`src/rtl/loot_pkg.sv`:
```
// Shared loot definitions: item codes, value/speed tables and reward FSM states.
// Used by the loot map and the reward unit.
package loot_pkg;

    localparam int unsigned SCORE_W = 14;
    localparam int unsigned VALUE_W = 10;

    typedef enum logic [2:0] {
        NONE    = 3'd0,
        GOLD    = 3'd1,
        ROCK    = 3'd2,
        DIAMOND = 3'd3,
        GOBLET  = 3'd4
    } loot_t;

    typedef enum logic [1:0] {
        EMPTY_ST,
        HOLD_ST,
        AWARD_ST
    } reward_state_t;

    // Codes 5-7 are illegal and carry no value.
    localparam logic [VALUE_W-1:0] LOOT_VALUE [8] = '{
        10'd0, 10'd100, 10'd10, 10'd500, 10'd250, 10'd0, 10'd0, 10'd0
    };

    // Entry 0 is unused; the empty-hook speed is a top-level parameter.
    localparam logic [3:0] LOOT_SPEED [8] = '{
        4'd8, 4'd3, 4'd1, 4'd6, 4'd4, 4'd8, 4'd8, 4'd8
    };

    function automatic logic loot_legal(input logic [2:0] t);
        return (t == GOLD) || (t == ROCK) || (t == DIAMOND) || (t == GOBLET);
    endfunction

    function automatic logic loot_valuable(input logic [2:0] t);
        return (t == GOLD) || (t == DIAMOND) || (t == GOBLET);
    endfunction

endpackage

```
`src/rtl/loot_reward_unit_if.sv`:
```
// Signal bundle between the game logic (master) and the loot reward unit (slave).
interface loot_reward_unit_if;
    import loot_pkg::*;

    logic               start_level;
    logic [SCORE_W-1:0] level_target;
    logic [2:0]         caught_loot_type;
    logic               hook_home;

    logic [2:0]         held_loot_type;
    logic [3:0]         reel_speed;
    logic               award_pulse;
    logic [SCORE_W-1:0] level_score;
    logic [SCORE_W-1:0] total_score;
    logic [15:0]        score_bcd;
    logic               bcd_valid;
    logic               target_reached;
    logic               combo_active;

    modport master (
        output start_level, level_target, caught_loot_type, hook_home,
        input  held_loot_type, reel_speed, award_pulse, level_score, total_score,
               score_bcd, bcd_valid, target_reached, combo_active
    );

    modport slave (
        input  start_level, level_target, caught_loot_type, hook_home,
        output held_loot_type, reel_speed, award_pulse, level_score, total_score,
               score_bcd, bcd_valid, target_reached, combo_active
    );

endinterface

```
`src/rtl/score_bcd_conv.sv`:
```
// Sequential double-dabble: 14-bit binary to 4 BCD digits, one shift per clock.
// bcd holds the last completed result until the next conversion finishes.
module score_bcd_conv (
    input  logic        clk,
    input  logic        resetN,
    input  logic        start,
    input  logic [13:0] bin,
    output logic        busy,
    output logic        done,
    output logic [15:0] bcd
);

    logic [29:0] sh_q;
    logic [3:0]  cnt_q;
    logic        busy_q;
    logic        done_q;
    logic [15:0] bcd_q;
    logic [29:0] sh_nxt;

    // Add-3 on every digit >= 5, then shift the whole register left.
    always_comb begin
        logic [29:0] a;
        a = sh_q;
        for (int d = 0; d < 4; d++) begin
            if (a[14 + 4*d +: 4] >= 4'd5) begin
                a[14 + 4*d +: 4] = a[14 + 4*d +: 4] + 4'd3;
            end
        end
        sh_nxt = {a[28:0], 1'b0};
    end

    always_ff @(posedge clk or negedge resetN) begin
        if (!resetN) begin
            sh_q   <= '0;
            cnt_q  <= '0;
            busy_q <= 1'b0;
            done_q <= 1'b0;
            bcd_q  <= '0;
        end else begin
            done_q <= 1'b0;
            if (start && !busy_q) begin
                sh_q   <= {16'd0, bin};
                cnt_q  <= '0;
                busy_q <= 1'b1;
            end else if (busy_q) begin
                sh_q  <= sh_nxt;
                cnt_q <= cnt_q + 4'd1;
                if (cnt_q == 4'd13) begin
                    busy_q <= 1'b0;
                    done_q <= 1'b1;
                    bcd_q  <= sh_nxt[29:14];
                end
            end
        end
    end

    assign busy = busy_q;
    assign done = done_q;
    assign bcd  = bcd_q;

endmodule

```
`src/rtl/loot_reward_unit.sv`:
```
// Loot reward unit: latches the hooked item, sets reel speed, awards value when the claw is home,
// keeps saturating level/total scores and a BCD copy. Optional combo doubling: LOOT_COMBO_EN.
module loot_reward_unit
    import loot_pkg::*;
#(
    parameter int unsigned SCORE_MAX   = 9999,
    parameter logic [3:0]  EMPTY_SPEED = 4'd8
`ifdef LOOT_COMBO_EN
    ,
    parameter logic [1:0]  COMBO_LEN   = 2'd3
`endif
) (
    input logic               clk,
    input logic               resetN,
    loot_reward_unit_if.slave bus
);

    localparam logic [SCORE_W-1:0] SCORE_CAP = SCORE_W'(SCORE_MAX);

    reward_state_t      state_q;
    logic [2:0]         held_q;
    logic [3:0]         speed_q;
    logic               award_q;
    logic [SCORE_W-1:0] level_q;
    logic [SCORE_W-1:0] total_q;
    logic               target_q;
    logic               pend_q;
    logic               valid_q;
`ifdef LOOT_COMBO_EN
    logic [1:0]         combo_q;
`endif

    logic [15:0]        award_val;
    logic [15:0]        level_sum;
    logic [15:0]        total_sum;
    logic [SCORE_W-1:0] level_new;
    logic [SCORE_W-1:0] total_new;

    logic               conv_start;
    logic               conv_busy;
    logic               conv_done;
    logic [15:0]        conv_bcd;

    always_comb begin
        award_val = {6'd0, LOOT_VALUE[held_q]};
`ifdef LOOT_COMBO_EN
        if ((combo_q == COMBO_LEN) && loot_valuable(held_q)) begin
            award_val = award_val << 1;
        end
`endif
        level_sum = {2'd0, level_q} + award_val;
        total_sum = {2'd0, total_q} + award_val;
        level_new = (level_sum > {2'd0, SCORE_CAP}) ? SCORE_CAP : level_sum[SCORE_W-1:0];
        total_new = (total_sum > {2'd0, SCORE_CAP}) ? SCORE_CAP : total_sum[SCORE_W-1:0];
    end

    // A total change while the converter is busy waits in pend_q and reruns afterwards.
    assign conv_start = pend_q && !conv_busy;

    always_ff @(posedge clk or negedge resetN) begin
        if (!resetN) begin
            state_q  <= EMPTY_ST;
            held_q   <= '0;
            speed_q  <= EMPTY_SPEED;
            award_q  <= 1'b0;
            level_q  <= '0;
            total_q  <= '0;
            target_q <= 1'b0;
            pend_q   <= 1'b0;
            valid_q  <= 1'b1;
`ifdef LOOT_COMBO_EN
            combo_q  <= '0;
`endif
        end else begin
            award_q <= 1'b0;
            if (conv_start) begin
                pend_q <= 1'b0;
            end
            if (conv_done && !pend_q) begin
                valid_q <= 1'b1;
            end

            if (bus.start_level) begin
                state_q  <= EMPTY_ST;
                held_q   <= '0;
                speed_q  <= EMPTY_SPEED;
                level_q  <= '0;
                target_q <= 1'b0;
`ifdef LOOT_COMBO_EN
                combo_q  <= '0;
`endif
            end else begin
                if (level_q >= bus.level_target) begin
                    target_q <= 1'b1;
                end
                unique case (state_q)
                    EMPTY_ST: begin
                        if (loot_legal(bus.caught_loot_type)) begin
                            held_q  <= bus.caught_loot_type;
                            speed_q <= LOOT_SPEED[bus.caught_loot_type];
                            state_q <= HOLD_ST;
                        end
                    end
                    HOLD_ST: begin
                        if (bus.hook_home) begin
                            state_q <= AWARD_ST;
                        end
                    end
                    AWARD_ST: begin
                        award_q <= 1'b1;
                        level_q <= level_new;
                        total_q <= total_new;
                        held_q  <= '0;
                        speed_q <= EMPTY_SPEED;
                        state_q <= EMPTY_ST;
                        if (total_new != total_q) begin
                            pend_q  <= 1'b1;
                            valid_q <= 1'b0;
                        end
`ifdef LOOT_COMBO_EN
                        if (held_q == ROCK) begin
                            combo_q <= '0;
                        end else if (loot_valuable(held_q) && (combo_q != COMBO_LEN)) begin
                            combo_q <= combo_q + 2'd1;
                        end
`endif
                    end
                    default: state_q <= EMPTY_ST;
                endcase
            end
        end
    end

    score_bcd_conv u_bcd (
        .clk    (clk),
        .resetN (resetN),
        .start  (conv_start),
        .bin    (total_q),
        .busy   (conv_busy),
        .done   (conv_done),
        .bcd    (conv_bcd)
    );

    assign bus.held_loot_type = held_q;
    assign bus.reel_speed     = speed_q;
    assign bus.award_pulse    = award_q;
    assign bus.level_score    = level_q;
    assign bus.total_score    = total_q;
    assign bus.score_bcd      = conv_bcd;
    assign bus.bcd_valid      = valid_q;
    assign bus.target_reached = target_q;
`ifdef LOOT_COMBO_EN
    assign bus.combo_active   = (combo_q == COMBO_LEN);
`else
    assign bus.combo_active   = 1'b0;
`endif

endmodule

```
`src/flat_wrapper.sv`:
```
// flat-port wrapper written by rule: the top's interface ports become plain ports
module loot_reward_unit_flat import loot_pkg::*;
#(
    parameter int unsigned SCORE_MAX   = 9999,
    parameter logic [3:0]  EMPTY_SPEED = 4'd8

)
  (clk, resetN, bus_start_level, bus_level_target, bus_caught_loot_type, bus_hook_home, bus_held_loot_type, bus_reel_speed, bus_award_pulse, bus_level_score, bus_total_score, bus_score_bcd, bus_bcd_valid, bus_target_reached, bus_combo_active);
  loot_reward_unit_if bus_i ();
  input logic clk;
  input logic resetN;
  input wire logic [$bits(bus_i.start_level)-1:0] bus_start_level;
  input wire logic [$bits(bus_i.level_target)-1:0] bus_level_target;
  input wire logic [$bits(bus_i.caught_loot_type)-1:0] bus_caught_loot_type;
  input wire logic [$bits(bus_i.hook_home)-1:0] bus_hook_home;
  output wire logic [$bits(bus_i.held_loot_type)-1:0] bus_held_loot_type;
  output wire logic [$bits(bus_i.reel_speed)-1:0] bus_reel_speed;
  output wire logic [$bits(bus_i.award_pulse)-1:0] bus_award_pulse;
  output wire logic [$bits(bus_i.level_score)-1:0] bus_level_score;
  output wire logic [$bits(bus_i.total_score)-1:0] bus_total_score;
  output wire logic [$bits(bus_i.score_bcd)-1:0] bus_score_bcd;
  output wire logic [$bits(bus_i.bcd_valid)-1:0] bus_bcd_valid;
  output wire logic [$bits(bus_i.target_reached)-1:0] bus_target_reached;
  output wire logic [$bits(bus_i.combo_active)-1:0] bus_combo_active;
  assign bus_i.start_level = bus_start_level;
  assign bus_i.level_target = bus_level_target;
  assign bus_i.caught_loot_type = bus_caught_loot_type;
  assign bus_i.hook_home = bus_hook_home;
  assign bus_held_loot_type = bus_i.held_loot_type;
  assign bus_reel_speed = bus_i.reel_speed;
  assign bus_award_pulse = bus_i.award_pulse;
  assign bus_level_score = bus_i.level_score;
  assign bus_total_score = bus_i.total_score;
  assign bus_score_bcd = bus_i.score_bcd;
  assign bus_bcd_valid = bus_i.bcd_valid;
  assign bus_target_reached = bus_i.target_reached;
  assign bus_combo_active = bus_i.combo_active;
  loot_reward_unit #(.SCORE_MAX(SCORE_MAX), .EMPTY_SPEED(EMPTY_SPEED)) u_core (.clk(clk), .resetN(resetN), .bus(bus_i));
endmodule
```
`config.mk`:
```
export PLATFORM = asap7
export DESIGN_NAME = loot_reward_unit_flat
export DESIGN_NICKNAME = d
export VERILOG_FILES = /design/src/rtl/loot_pkg.sv /design/src/rtl/loot_reward_unit_if.sv /design/src/rtl/score_bcd_conv.sv /design/src/rtl/loot_reward_unit.sv /design/src/flat_wrapper.sv
export SDC_FILE = /design/constraint.sdc
export NUM_CORES = 1
export LEC_CHECK = 0
export BUFFER_PORTS_ARGS = -buffer_cell BUFx2_ASAP7_75t_R
export CAP_MARGIN = 25
export CELL_PAD_IN_SITES_DETAIL_PLACEMENT = 2
export CELL_PAD_IN_SITES_GLOBAL_PLACEMENT = 2
export CORE_ASPECT_RATIO = 1.25
export CORE_UTILIZATION = 36
export CORNER = WC
export DETAILED_ROUTE_END_ITERATION = 16
export PLACE_DENSITY = 0.88
export SLEW_MARGIN = 20
export SYNTH_ARGS = -nofsm -noshare
export SYNTH_HDL_FRONTEND = slang
export SYNTH_HIERARCHICAL = 1
export SYNTH_MINIMUM_KEEP_SIZE = 0
export SYNTH_SLANG_ARGS = --single-unit
export TNS_END_PERCENT = 20
```
`constraint.sdc`:
```
# times in ps, capacitances in fF
create_clock -name clk -period 888 [get_ports clk]
set_input_delay 44.4 -clock clk [delete_from_list [all_inputs] [get_ports clk]]
set_output_delay 44.4 -clock clk [all_outputs]
set_load 0.5 [all_outputs]
```
=== Word level (Yosys, flattened, before mapping) ===
Memories as Yosys holds them, arrays and structs flattened.
Index checks and enable logic that the tools add are counted.

* Multiplexer cells: 44
* Reductions and logical operators: 17
* Bitwise logic cells: 4
* Order comparisons: 9
* $add $sub $neg: 7
* Eq/ne operators: 10

{| class="wikitable"
|+ Operator list
! kind !! count
|-
| $mux 30 || 2
|-
| $mux 14 || 4
|-
| $mux 4 || 9
|-
| $gt 16x14->1 const B || 2
|-
| $add 14x10->15 || 2
|-
| $mux 10 || 2
|-
| $mux 1 || 18
|-
| $ge 4x3->1 const B || 4
|-
| $ge 14x14->1 || 1
|-
| $ne 14x14->1 || 1
|-
| $add 4x2->4 const B || 3
|-
| $mux 3 || 3
|-
| $ge 4x4->1 const B || 2
|-
| $not 3->4 || 2
|-
| $pmux 4 s2 || 1
|-
| $eq 3x2->1 const B || 2
|-
| $mux 2 || 3
|-
| $pmux 3 s2 || 1
|-
| $reduce_and 2->1 || 3
|-
| $reduce_bool 2->1 || 3
|-
| $add 4x1->4 const B || 1
|-
| $eq 4x4->1 const B || 1
|-
| $pmux 2 s2 || 1
|-
| $add 3x2->3 const B || 1
|-
| 13 further kinds || 19
|}

* Input bits: 21
* Memories kept: 2
* Memory bits (read-only): 112
* Register bits: 93
* Output and inout port bits: 55
* Word-level logic and storage cells: 107

{| class="wikitable"
|+ Memories
! memory !! words !! bits a word !! read ports !! clocked after Yosys merged registers in !! write ports !! line !! text
|-
| (no name shown) || 8 || 10 || 1 || 0 || 0 || loot_reward_unit.sv:45 || <nowiki>award_val = {6'd0, LOOT_VALUE[held_q]};</nowiki>
|-
| (no name shown) || 8 || 4 || 1 || 0 || 0 || loot_reward_unit.sv:100 || <nowiki>speed_q <= LOOT_SPEED[bus.caught_loot_type];</nowiki>
|}

=== Longest topological paths before layout ===
Gate-level depths: netlist of run 1.

* Depth after elaboration: 11
* Mapped depth: 21
* Gate-level depth less buffers: 18

=== Cells and area by module ===
Netlist of run 1, hierarchy kept.

{| class="wikitable"
|+ Modules (own cells, without submodules)
! module !! cells each !! instances !! area an instance (um2) !! seq. area each (um2)
|-
| loot_reward_unit || 434 || 1 || 54.937 || 15.542
|-
| score_bcd_conv || 257 || 1 || 38.943 || 19.712
|}

=== Worst setup path after synthesis of run 1 ===
Ideal clock, no wire load.

* Path kind: register -> register
* From: reg u_core.held_q[0], in the netlist u_core/bus.held_loot_type[0]
* To: reg u_core.level_q[12], in the netlist u_core/bus.level_score[12]
* Setup slack: -58.9 ps
* Buffers on the path: 3
* Arrival time: 935.8 ps
* Setup time: 11.2 ps
* Clock period less this slack: 946.9 ps
* Cell stages (with the launch flop): 20
* Data required time: 876.8 ps
* Cell sequence: DFFASRHQNx1 > BUFx6f > OR3x1 > OA211x2 > OA22x2 > OA21x2 > MAJx2 > MAJx2 > INVx1 > FAx1 > OR3x1 > OR2x2 > OA21x2 > OR4x1 > OA22x2 > BUFx6f > AND2x2 > AO21x1 > AO32x1 > BUFx2

* Longest elaborated chain between the ends: 9

{| class="wikitable"
|+ Ends and longest elaborated chain
! what !! line !! text
|-
| start: declaration || loot_reward_unit.sv:21 || <nowiki>logic [2:0] held_q;</nowiki>
|-
| start signal: assignment || loot_reward_unit.sv:99 || <nowiki>held_q <= bus.caught_loot_type;</nowiki>
|-
| $not 3->4 (not written as such) * || loot_reward_unit.sv:45 ||
|-
| $mem_v2 8x10 * || - ||
|-
| $mux 10 (not written as such) * (2 in a row) || loot_reward_unit.sv:45 ||
|-
| $add 14x10->15 * || loot_reward_unit.sv:51 || <nowiki>level_sum = {2'd0, level_q} + award_val;</nowiki>
|-
| $gt 16x14->1 || loot_reward_unit.sv:53 || <nowiki>level_new = (level_sum > {2'd0, SCORE_CAP}) ? SCORE_CAP : level_sum[SCORE_W-1:0];</nowiki>
|-
| $mux 14 * || loot_reward_unit.sv:53 ||
|-
| $mux 14 * || loot_reward_unit.sv:96 || <nowiki>unique case (state_q)</nowiki>
|-
| $mux 14 * || loot_reward_unit.sv:83 || <nowiki>if (bus.start_level) begin</nowiki>
|-
| end signal: assignment || loot_reward_unit.sv:111 || <nowiki>level_q <= level_new;</nowiki>
|-
| end: declaration || loot_reward_unit.sv:24 || <nowiki>logic [SCORE_W-1:0] level_q;</nowiki>
|}

Every way passes the cells marked *; elsewhere a longest branch is shown, timed or not. The select of a mux whose other input is x is not followed.
A chain may end at the register's enable or synchronous reset.

=== Final worst setup path of run 1 ===
Ends and elaborated chain as after synthesis.

==> results.txt, run 1 <==
----------------------------------------------------
[Route]
  Wire length on M2 ... roughly 860 um
  Final routed wirelength across all metal layers ... about 2300 um
  Residual DRC count ... 0
  Average wire length per cell after detail routing ... around 2.3 um
  Post-detailed-route via-to-cell ratio ... 7.08
  ANT nets after route ... 0
  M3 layer wire length in the routed design ... 1330 um
  Number of detailed-route iterations in the first pass ... 4
  Vias ... about 7.1k
  Length of routed M4 wiring ... around 120 um
  Number of DRC markers after the initial detailed-route iteration ... 205

[Critical path]
  Endpoint kind of the worst setup timing path ... register
  Required time of the critical path ... 984 ps
  R2r startpoint ... u_core/bus.held_loot_type[0]
  Worst setup path startpoint ... u_core/bus.held_loot_type[0]
  Critical path start-end classification ... register to register
  Largest stage delay, worst path ... roughly 130 ps
  Crit path buffers/inverters ... 1
  Family of cells with the greatest summed delay on the critical path ... compound AO/OA/AOI/OAI gates
  R2r setup slk ... 16 ps
  Capture instance of the worst register-to-register path ... u_core/bus.level_score[12]
  Stages on the worst setup path ... 16
  Ordered cell list for the critical path ... OR3x1 -> OA211x2 -> OA22x2 -> OA21x2 -> MAJx2 -> MAJx2 -> INVx2 -> FAx1 -> OR3x1 -> OR2x2 -> OA21x2 -> OR4x1 -> OA22x2 -> AND2x4 -> AO21x1 -> AO32x1
  Standard cell with the maximum stage delay on the critical path ... DFFASRHQNx1_ASAP7_75t_R
  Worst-case reg-to-reg path depth ... 16
  Startpoint Class ... register
  Worst Path Max Fanout ... 7
  Critical path endpoint ... u_core/bus.level_score[12]
  Critical Path AT ... between 900 and 1000 ps

[Yosys]
  Ys Warns ... 34
  Proportion of netlist area held by the largest area contributor ... 37.6%
  Flip-flop cell with the highest count after synthesis ... DFFASRHQNx1_ASAP7_75t_R
  Post-synthesis sequential element count ... 93
  Post-synthesis area per instance ... roughly 0.14 um^2
  Cells taking the most area after synthesis ... DFFASRHQNx1_ASAP7_75t_R, AO21x1_ASAP7_75t_R, NAND2x1_ASAP7_75t_R
  Gate count after technology mapping ... about 690
  Sequential cell area fraction in the yosys report ... 37.6%
  FFs w/ async S/R, synth ... 100%
  Synthesized cell area ... 93.9 um^2
  Distinct cells, synth ... 52
  Cell taking the most area after synthesis ... DFFASRHQNx1_ASAP7_75t_R

[Timing]
  Transition at the pin with the smallest max-transition slack ... about 210 ps
  Period utilisation layout ... a little over nine tenths
  Max Clock Freq ... approximately 1.1 GHz
  Pins Over Slew Limit ... 0
  Worst max-slew margin expressed relative to the limit ... about a third
  Final Hold Viols ... 0
  Unrepaired setup endpoints after global routing ... yes
  Time the final worst path needs with I/O delays and setup ... between 800 and 900 ps
  Largest clock skew in the final design ... ~8.0 ps
  Number of setup violations in the final report ... 0
  Worst hold margin ... roughly 5.4 ps
  Total Neg Setup Slack ... 0 ps

[Power]
  Sw Share ... between 40% and 50%
  Pint ... roughly 0.26 mW
  Part of the power in the clock network ... 13.8%
  Gate power share ... 52.5%
  Relative contribution of sequential cells to total power ... approximately a third
  Switching power of the nets ... between 0.15 and 0.2 mW
  Power density normalized to cell area ... between 4000 and 5000 nW/um^2
  Worst vdd ir ... ~1200 uV
  Static leakage power ... between 1000 and 1500 nW

[Floorplanning]
  Core Box Area ... around 260 um^2
  Die boundary height ... between 20 and 25 um
  Num ports ... between 70 and 80
  Die outline area ... 330 um^2
  Initial Util ... about 37%
  DIE WIDTH ... between 15 and 20 um
  Count of standard-cell rows ... 66

[Clock network]
  Clock buffer depth ... 2
  Clk Latency, worst-skew pair ... 98 ps
  Clock-pin slew on the worst setup and hold paths ... 45 ps
  Number of buffers created by CTS ... 9
  CTS tree ... done
  Number of sinks driven by the clock tree ... 93
  Root buffer cell ... BUFx4_ASAP7_75t_R
  Deepest level of the CTS H-tree ... 3

[Placed design]
  Final estimated routing congestion in global placement ... about 0.57
  Quantity of I/O buffers inserted on ports ... 74
  Post-DP HPWL ... roughly 1700 um

[Worst hold path]
  Type of the worst min-delay path ... primary input to asynchronous set/reset pin

[GRT]
  Via count of the first global-routing pass ... about 6.7k
  Global-route wire length before repair ... around 3500 um
  Maximum number of pins on one net before global-route repair ... 57
  Global routing usage summed across all routing layers ... ~8.4%
  Overflow left after global routing ... 0

[Final layout]
  Total inserted antenna cells ... 0
  Fraction of layout cells with a size suffix above 1 ... a little over a third
  Area growth from synthesis to layout ... 15.4%
  Layout net count ... just under 900

[Job]
  Max-capacitance violation count ... 0

[Run status]
  Run status ... complete, no violations

----------------------------------------------------
[cells by family (layout without fill, tap and decap cells)]
logic type,count (synthesis),in the layout,synth area share (%)
and+or+nand+nor,191,191,19.2
DFF,93,93,37.6
xor gates and xnor gates,30,30,5.14
other,3,94,0.140
buffers and inverters,140,228,9.27
AOI/OAI and AO/OA,223,223,27.0
adders and majority gates,11,11,1.77
[power groups by stage]
| stage | clock network, mW | registers, mW | logic [mW] |
|---|---|---|---|
| 4_1_cts | 0.0630 | 0.153 | 0.236 |
| 2_1_floorplan | 0 | 0.143 | 0.214 |
| 3_5_place_dp | 0 | 0.155 | 0.235 |
| 5_1_grt | 0.0662 | 0.155 | 0.250 |
| 6_report | 0.0626 | 0.153 | 0.238 |
| 3_3_place_gp | 0 | 0.155 | 0.231 |
[cells in the final DEF, fill, tap and decap left out, types with 7 or more instances in the layout]
| master | n |
|---|---|
| AO32x1_ASAP7_75t_R | 12 |
| NAND2x1_ASAP7_75t_R | 55 |
| INVx2_ASAP7_75t_R | 7 |
| BUFx2_ASAP7_75t_R | 114 |
| OR2x2_ASAP7_75t_R | 7 |
| OAI22x1_ASAP7_75t_R | 10 |
| BUFx4_ASAP7_75t_R | 10 |
| NOR2x1_ASAP7_75t_R | 11 |
| AND4x1_ASAP7_75t_R | 7 |
| OA211x2_ASAP7_75t_R | 30 |
| AOI21x1_ASAP7_75t_R | 31 |
| OR3x1_ASAP7_75t_R | 31 |
| AND2x2_ASAP7_75t_R | 30 |
| AND3x1_ASAP7_75t_R | 25 |
| OAI21x1_ASAP7_75t_R | 25 |
| OA21x2_ASAP7_75t_R | 27 |
| INVx1_ASAP7_75t_R | 85 |
| DFFASRHQNx1_ASAP7_75t_R | 93 |
| AO21x1_ASAP7_75t_R | 58 |
| XNOR2x2_ASAP7_75t_R | 26 |
| MAJx2_ASAP7_75t_R | 8 |
| TIEHIx1_ASAP7_75t_R | 93 |
| OR4x1_ASAP7_75t_R | 7 |
[through the flow]
step / area [um^2] / utilization (%) / std cells / worst slack [ps] / power, mW
finish: 108 / 42.3 / 1002 / 15.6 / 0.454
global route: 108 / 42.3 / 1002 / -8.05 / 0.471
CTS: 108 / 42.0 / 993 / 3.60 / 0.452
detailed placement: 105 / 40.8 / 965 / 8.76 / 0.390
global placement: 105 / 40.8 / 965 / 21.5 / 0.386
floorplan: 97.9 / - / 782 / -53.4 / 0.356
[registers in the layout, indices dropped and copies added (netlist names), 2 cells and up]
| register | flops |
|---|---|
| u_core/bus.held_loot_type | 3 |
| u_core/bus.level_score | 14 |
| u_core/bus.reel_speed | 4 |
| u_core/bus.total_score | 14 |
| u_core/state_q | 2 |
| u_core/u_bcd/bcd | 16 |
| u_core/u_bcd/cnt_q | 4 |
| u_core/u_bcd/sh_q | 30 |
[layer usage]
layer / global-route usage [%] / vias up / part of all wire, %
M1: - / 2610 / -
M2: 17.6 / 4152 / 37
M3: 19.2 / 287 / 57
M4: 1.92 / 44 / 5.1
M5: 1.51 / 0 / 1.3
M6: 0 / 0 / 0
M7: 0 / - / 0
[Yosys cell counts, types with 7 or more instances]
cell type / count
MAJx2_ASAP7_75t_R: 8
OR4x1_ASAP7_75t_R: 7
NOR2x1_ASAP7_75t_R: 11
OR3x1_ASAP7_75t_R: 31
AO32x1_ASAP7_75t_R: 12
AND2x2_ASAP7_75t_R: 31
OAI21x1_ASAP7_75t_R: 25
OA21x2_ASAP7_75t_R: 27
AND3x1_ASAP7_75t_R: 25
AOI21x1_ASAP7_75t_R: 31
XNOR2x2_ASAP7_75t_R: 26
BUFx2_ASAP7_75t_R: 29
NAND2x1_ASAP7_75t_R: 56
AND4x1_ASAP7_75t_R: 7
INVx1_ASAP7_75t_R: 86
AO21x1_ASAP7_75t_R: 59
DFFASRHQNx1_ASAP7_75t_R: 93
OA211x2_ASAP7_75t_R: 30
OR2x2_ASAP7_75t_R: 7
OAI22x1_ASAP7_75t_R: 10
[worst register-to-register path: cells and delay by family, from the launching register on]
family,cells,stage delay [ps]
buf+inv,1,17
flops,1,128
fa+ha+maj,3,118
simple gates,5,279
compound gates,7,329
[cell type report]
cell class / count / area [um^2]
clock buffer: 13 / 1.57
clock inverter: 3 / 0.496
fill: 1617 / 148
inverter: 94 / 4.27
multi-input combinational: 455 / 49.9
sequential: 93 / 35.3
tap: 132 / 3.85
tie: 94 / 4.11
timing repair buffer: 118 / 8.89
[repair_timing]
action | 4_1_cts | 5_1_grt
setup buffers | 0 | 9
setup endpoints to repair | 0 | 8
endpoints found under the hold margin | 44 | 0
hold buffers | 12 | 0
[how the worst min path moves through the flow]
stage	startpoint	end	slack, ps	cells after the start
2_1_floorplan	resetN	u_core/bus.bcd_valid	2	0
3_3_place_gp	bus_hook_home	u_core/state_q[1]	75	2
3_5_place_dp	bus_hook_home	u_core/state_q[1]	77	2
4_1_cts	resetN	u_core/bus.reel_speed[3]	5	4
5_1_grt	resetN	u_core/bus.reel_speed[3]	4	4
6_report	resetN	u_core/bus.reel_speed[3]	5	4
Power figures use the tool's default switching activity.
==> run 2, diff against run 1 <==
Settings changed: PLACE_DENSITY 0.88 to 0.85.
==> run 2 against run 1 <==
Net effect:
- maximum frequency decreased by 0.13%
- worst hold slack got worse by 3.8 ps
- sequential power about the same
- sequential share of layout area increased by 0.17 points
- largest cell class unchanged
- clock power decreased by 6.9%
- die area unchanged
- final area decreased by 0.52%
- flip-flop and latch count unchanged
- setup slack got worse by 1.1 ps
- wire length decreased by 3.8%
==> results.txt, run 2 (synthesized netlist as in run 1, its figures left out) <==
----------------------------------------------------
[Route]
  Number of DRC markers after the initial detailed-route iteration ... between 100 and 150
  Final routed wirelength across all metal layers ... around 2300 um
  ANT nets after route ... 0
  Average wire length per cell after detail routing ... about 2.3 um
  Post-detailed-route via-to-cell ratio ... around 6.9
  Vias ... slightly below 7k
  Number of detailed-route iterations in the first pass ... 4
  Residual DRC count ... 0

[Final layout]
  Leading cell type in the layout, fill and taps excluded ... BUFx2_ASAP7_75t_R
  Utilization after layout ... between 40% and 50%
  Combined area of the multi-input logic cells ... 49.9 um^2
  Register with the most flip-flops ... u_core/u_bcd/sh_q
  Non-filler cells, final ... 1000
  Fraction of layout cells with a size suffix above 1 ... 34.8%
  Flip-flop count of the largest register after layout ... 30
  Seq. cell area ... 35.3 um^2
  Total inserted antenna cells ... 0
  Layout net count ... roughly 900
  Count of fill cells added during filler insertion ... 1619
  Commonest cells after routing, fill and taps aside ... BUFx2_ASAP7_75t_R, DFFASRHQNx1_ASAP7_75t_R, TIEHIx1_ASAP7_75t_R
  Area growth from synthesis to layout ... 14.8%

[Power]
  Design Power ... ~0.45 mW
  Part of the power in the clock network ... between 10% and 20%
  Pint ... approximately 0.26 mW
  Worst vdd ir ... approximately 1400 uV
  Static leakage power ... roughly 1200 nW
  Gate power share ... 53.3%
  Power density normalized to cell area ... ~4200 nW/um^2
  Sw Share ... a little over two fifths
  Relative contribution of sequential cells to total power ... approximately a third
  Switching power of the nets ... 0.191 mW

[Floorplanning]
  Num ports ... 76
  Count of standard-cell rows ... 66
  Die outline area ... ~330 um^2
  DIE WIDTH ... between 15 and 20 um
  Initial Util ... ~37%
  Die boundary height ... 20.1 um
  Core Box Area ... approximately 260 um^2

[Worst hold path]
  Type of the worst min-delay path ... primary input to asynchronous set/reset pin

[Clock network]
  Deepest level of the CTS H-tree ... 3
  Clock-pin slew on the worst setup and hold paths ... 45 ps
  Clock buffer depth ... 2
  Number of sinks driven by the clock tree ... 93
  CTS tree ... done
  Clk Latency, worst-skew pair ... about 99 ps
  Number of buffers created by CTS ... 9
  Root buffer cell ... BUFx4_ASAP7_75t_R

[GRT]
  Global-route wire length before repair ... roughly 3600 um
  Overflow left after global routing ... 0
  Via count of the first global-routing pass ... roughly 7k
  Maximum number of pins on one net before global-route repair ... roughly 60
  Global routing usage summed across all routing layers ... 8.40%

[Critical path]
  Required time of the critical path ... a little under 1000 ps
  Endpoint kind of the worst setup timing path ... register
  Worst Path Max Fanout ... 6
  Critical Path AT ... about 970 ps
  Critical path start-end classification ... register to register
  Startpoint Class ... register

[Job]
  Max-capacitance violation count ... 0

[Timing]
  Max Clock Freq ... 1.14 GHz
  Period utilisation layout ... 98.4%
  Transition at the pin with the smallest max-transition slack ... 224 ps
  Unrepaired setup endpoints after global routing ... yes
  Number of setup violations in the final report ... 0
  Pins Over Slew Limit ... 0
  Final Hold Viols ... 0
  Time the final worst path needs with I/O delays and setup ... 874 ps
  Largest clock skew in the final design ... roughly 7.3 ps
  Worst max-slew margin expressed relative to the limit ... a little under a third

[Run status]
  Run status ... complete, no violations

[Placed design]
  Post-DP HPWL ... 1720 um
  Number of placed instances with taps included ... ~970
  Quantity of I/O buffers inserted on ports ... 74
  Final estimated routing congestion in global placement ... roughly 0.54

----------------------------------------------------
==> run 2: cell types whose count changed in the layout (fill, tap and decap cells not counted), sizes merged <==
| cell | change |
|---|---|
| BUF | -3 |
| INV | +2 |
| CKINVDC | -1 |
==> run 2: what timing repair did <==
action | 4_1_cts | 5_1_grt
gates resized for setup | 0 | 4
hold buffers | 9 | 1
endpoints found under the setup margin | 0 | 13
endpoints found under the hold margin | 63 | 1
setup buffers | 0 | 2
==> run 2: metrics by stage <==
stage          instance area, um^2  TNS (ps)  setup slack, ps  hold slack, ps
6_report                       108         0             14.4            1.57
5_1_grt                        108     -1.68            -1.06            2.49
4_1_cts                        107         0             4.38           0.330
3_5_place_dp                   105         0             10.7            75.1
3_3_place_gp                   105         0             25.8            74.7
2_1_floorplan                 97.9      -108            -53.4            1.56
==> run 2: power by group through the flow <==
stage	sequential [mW]	combinational (mW)	clock, mW
6_report	0.151	0.239	0.0583
5_1_grt	0.153	0.252	0.0619
4_1_cts	0.151	0.239	0.0589
3_5_place_dp	0.154	0.238	0
3_3_place_gp	0.153	0.234	0
2_1_floorplan	0.143	0.214	0
==> run 2: worst max-delay path, cell delays in order, from the launching register on <==
cell and delay (ps):
DFFASRHQNx1_ASAP7_75t_R 111, INVx3_ASAP7_75t_R 27, OR3x1_ASAP7_75t_R 55, OA211x2_ASAP7_75t_R 61, OA22x2_ASAP7_75t_R 45, OA21x2_ASAP7_75t_R 42, MAJx2_ASAP7_75t_R 42, MAJx2_ASAP7_75t_R 47
INVx2_ASAP7_75t_R 16, FAx1_ASAP7_75t_R 29, OR3x1_ASAP7_75t_R 64, OR2x2_ASAP7_75t_R 48, OA21x2_ASAP7_75t_R 42, OR4x1_ASAP7_75t_R 63, OA22x2_ASAP7_75t_R 58, AND2x4_ASAP7_75t_R 38
AO21x1_ASAP7_75t_R 31, AO32x1_ASAP7_75t_R 45
==> run 2: worst paths after layout <==
| path | from | end | slack, ps | cells past startpoint |
|---|---|---|---|---|
| max in group asynchronous | resetN | u_core/bus.reel_speed[3] | 652 | 3 |
| min in group clk | bus_caught_loot_type[0] | u_core/bus.held_loot_type[0] | 9 | 4 |
| max | u_core/bus.held_loot_type[2] | u_core/bus.level_score[12] | 14 | 17 |
| max reg2reg | u_core/bus.held_loot_type[2] | u_core/bus.level_score[12] | 14 | 17 |
| min | resetN | u_core/u_bcd/bcd[6] | 2 | 2 |
| min reg2reg | u_core/u_bcd/sh_q[6] | u_core/u_bcd/sh_q[7] | 78 | 1 |
==> run 2: final cells by class <==
class / instances / share of cell area, %
sequential: 93 / 32.7
clock buffer: 11 / 1.20
inverter: 94 / 3.96
multi-input combinational: 455 / 46.3
tie: 94 / 3.81
clock inverter: 4 / 0.352
tap: 132 / 3.57
timing repair buffer: 117 / 8.09
==> run 2: routing by layer <==
| metal | up-vias | wire length, um | GRT usage (%) |
|---|---|---|---|
| M1 | 2605 | - | - |
| M2 | 4013 | 842 | 17.6 |
| M3 | 242 | 1250 | 19.1 |
| M4 | 49 | 114 | 1.97 |
| M5 | 0 | 45 | 1.77 |
| M6 | 0 | 0 | 0 |
| M7 | - | 0 | 0 |
==> run 3, diff against run 2 <==
Settings changed: PLACE_DENSITY 0.85 to unset, PLACE_DENSITY_LB_ADDON set to 0.1.
==> run 3 against run 2 <==
Net effect:
- critical path type unchanged
- clock power is 4.1% higher
- highest routed layer unchanged
- die area stayed put
- combinational power is 3% higher
==> results.txt, run 3 (synthesized netlist as in run 1, its figures left out) <==
----------------------------------------------------
[Final layout]
  Utilization after layout ... 42.2%
  Total inserted antenna cells ... 0
  Count of fill cells added during filler insertion ... 1611
  Fraction of layout cells with a size suffix above 1 ... 34.6%
  Leading cell type in the layout, fill and taps excluded ... BUFx2_ASAP7_75t_R
  Register with the most flip-flops ... u_core/u_bcd/sh_q
  Non-filler cells, final ... 998
  Layout net count ... 885
  Commonest cells after routing, fill and taps aside ... BUFx2_ASAP7_75t_R, DFFASRHQNx1_ASAP7_75t_R, TIEHIx1_ASAP7_75t_R
  Non-Filler Cell Area, Final ... 108 um^2
  Area growth from synthesis to layout ... 14.9%
  Flip-flop count of the largest register after layout ... 30

[GRT]
  Maximum number of pins on one net before global-route repair ... 73
  Global-route wire length before repair ... roughly 3600 um
  Via count of the first global-routing pass ... between 6k and 7k
  Global routing usage summed across all routing layers ... under 10%
  Overflow left after global routing ... 0

[Route]
  ANT nets after route ... 0
  Post-detailed-route via-to-cell ratio ... around 7
  Final routed wirelength across all metal layers ... ~2300 um
  Average wire length per cell after detail routing ... 2.33 um
  Vias ... roughly 7.0k
  Number of detailed-route iterations in the first pass ... 3
  Residual DRC count ... 0
  Number of DRC markers after the initial detailed-route iteration ... roughly 150

[Floorplanning]
  Die boundary height ... 20.1 um
  Die outline area ... around 330 um^2
  DIE WIDTH ... 16.4 um
  Initial Util ... a little under two fifths
  Num ports ... 76
  Count of standard-cell rows ... 66
  Core Box Area ... about 260 um^2

[Power]
  Worst vdd ir ... 994 uV
  Power density normalized to cell area ... 4230 nW/um^2
  Static leakage power ... 1150 nW
  Design Power ... ~0.46 mW

[Timing]
  Pins Over Slew Limit ... 0
  Worst max-slew margin expressed relative to the limit ... around a quarter
  Period utilisation layout ... between 90% and 100%
  Total Neg Setup Slack ... 0 ps
  Time the final worst path needs with I/O delays and setup ... approximately 870 ps
  Unrepaired setup endpoints after global routing ... yes
  Largest clock skew in the final design ... roughly 8.5 ps
  Final Hold Viols ... 0
  Max Clock Freq ... 1.15 GHz
  Transition at the pin with the smallest max-transition slack ... approximately 240 ps
  Worst hold margin ... 9.40 ps
  Number of setup violations in the final report ... 0
  Smallest setup slack after layout ... 21.8 ps

[Clock network]
  Deepest level of the CTS H-tree ... 3
  Number of buffers created by CTS ... 9
  Clock buffer depth ... 2
  Root buffer cell ... BUFx4_ASAP7_75t_R
  Clock-pin slew on the worst setup and hold paths ... 42 ps
  CTS tree ... done
  Clk Latency, worst-skew pair ... approximately 100 ps
  Number of sinks driven by the clock tree ... 93

[Worst hold path]
  Cell count of the worst hold path ... 4
  Type of the worst min-delay path ... primary input to register

[Critical path]
  Startpoint Class ... register
  Critical path start-end classification ... register to register
  Largest stage delay, worst path ... around 110 ps
  Worst-case reg-to-reg path depth ... 17
  Worst Path Max Fanout ... 5
  Required time of the critical path ... between 900 and 1000 ps
  Critical Path AT ... slightly below 1000 ps
  Standard cell with the maximum stage delay on the critical path ... DFFASRHQNx1_ASAP7_75t_R
  R2r setup slk ... 22 ps
  Ordered cell list for the critical path ... BUFx3 -> OR3x1 -> OA211x2 -> OA22x2 -> OA21x2 -> MAJx2 -> MAJx2 -> INVx2 -> FAx1 -> OR3x1 -> OR2x2 -> OA21x2 -> OR4x1 -> OA22x2 -> AND2x4 -> AO21x1 -> AO32x1
  Endpoint kind of the worst setup timing path ... register

[Placed design]
  Number of placed instances with taps included ... approximately 960
  Cell area after placement ... ~100 um^2
  Final estimated routing congestion in global placement ... between 0.5 and 0.6
  Worst-case setup slack after placement ... 2.91 ps
  Post-DP HPWL ... roughly 1800 um
  Quantity of I/O buffers inserted on ports ... 74

[Run status]
  Run status ... complete, no violations

[Job]
  Max-capacitance violation count ... 0

----------------------------------------------------
## run 3: cell count changes in the layout (fill, tap and decap cells not counted), sizes merged
| cell | previous run | this run |
|---|---|---|
| BUF | 128 | 126 |
## run 3: area by class of cell
cell class	instances	area [um^2]	share of cell area [%]
multi-input cells	455	49.9	46.3
flip-flops and latches	93	35.3	32.7
repair buffers	114	8.66	8.03
inverters	94	4.27	3.96
tie cells	94	4.11	3.81
well taps	132	3.85	3.57
clock buffers	12	1.47	1.36
clock inverters	4	0.350	0.324
## run 3: worst max-delay path, delay by kind of cell (launching register included)
kind | cells | cell delay [ps]
AOI/OAI and AO/OA | 7 | 318
adders and majority gates | 3 | 117
buffers and inverters | 2 | 58
DFF | 1 | 106
and+or+nand+nor | 5 | 262
## run 3: power by group
group	internal (mW)	switching, mW	total, mW
clock network	0.0258	0.0348	0.0607
registers	0.119	0.0316	0.151
logic	0.119	0.125	0.245
total	0.263	0.192	0.456
## run 3: path summary, 6_finish.rpt
kind                                                end                         start
min in group asynchronous           u_core/u_bcd/bcd[8]                        resetN
min                        u_core/bus.held_loot_type[0]       bus_caught_loot_type[0]
max                          u_core/bus.level_score[12]  u_core/bus.held_loot_type[0]
min reg2reg                       u_core/u_bcd/sh_q[12]         u_core/u_bcd/sh_q[11]
max in group asynchronous          u_core/bus.bcd_valid                        resetN
max reg2reg                  u_core/bus.level_score[12]  u_core/bus.held_loot_type[0]
## run 3: what timing repair did
item | in CTS | in global routing
gates resized for setup | 0 | 3
hold buffers | 10 | 0
setup buffers | 3 | 3
hold endpoints to repair | 28 | 0
setup endpoints to repair | 4 | 15
pin swaps | 1 | 3
## run 3: per-layer routing
metal | vias up | wire [um] | track usage (%)
M7 | - | 0 | 0
M2 | 4133 | 879 | 17.9
M4 | 62 | 88 | 1.85
M5 | 0 | 57 | 2.13
M6 | 0 | 0 | 0
M1 | 2601 | - | -
M3 | 204 | 1300 | 19.5
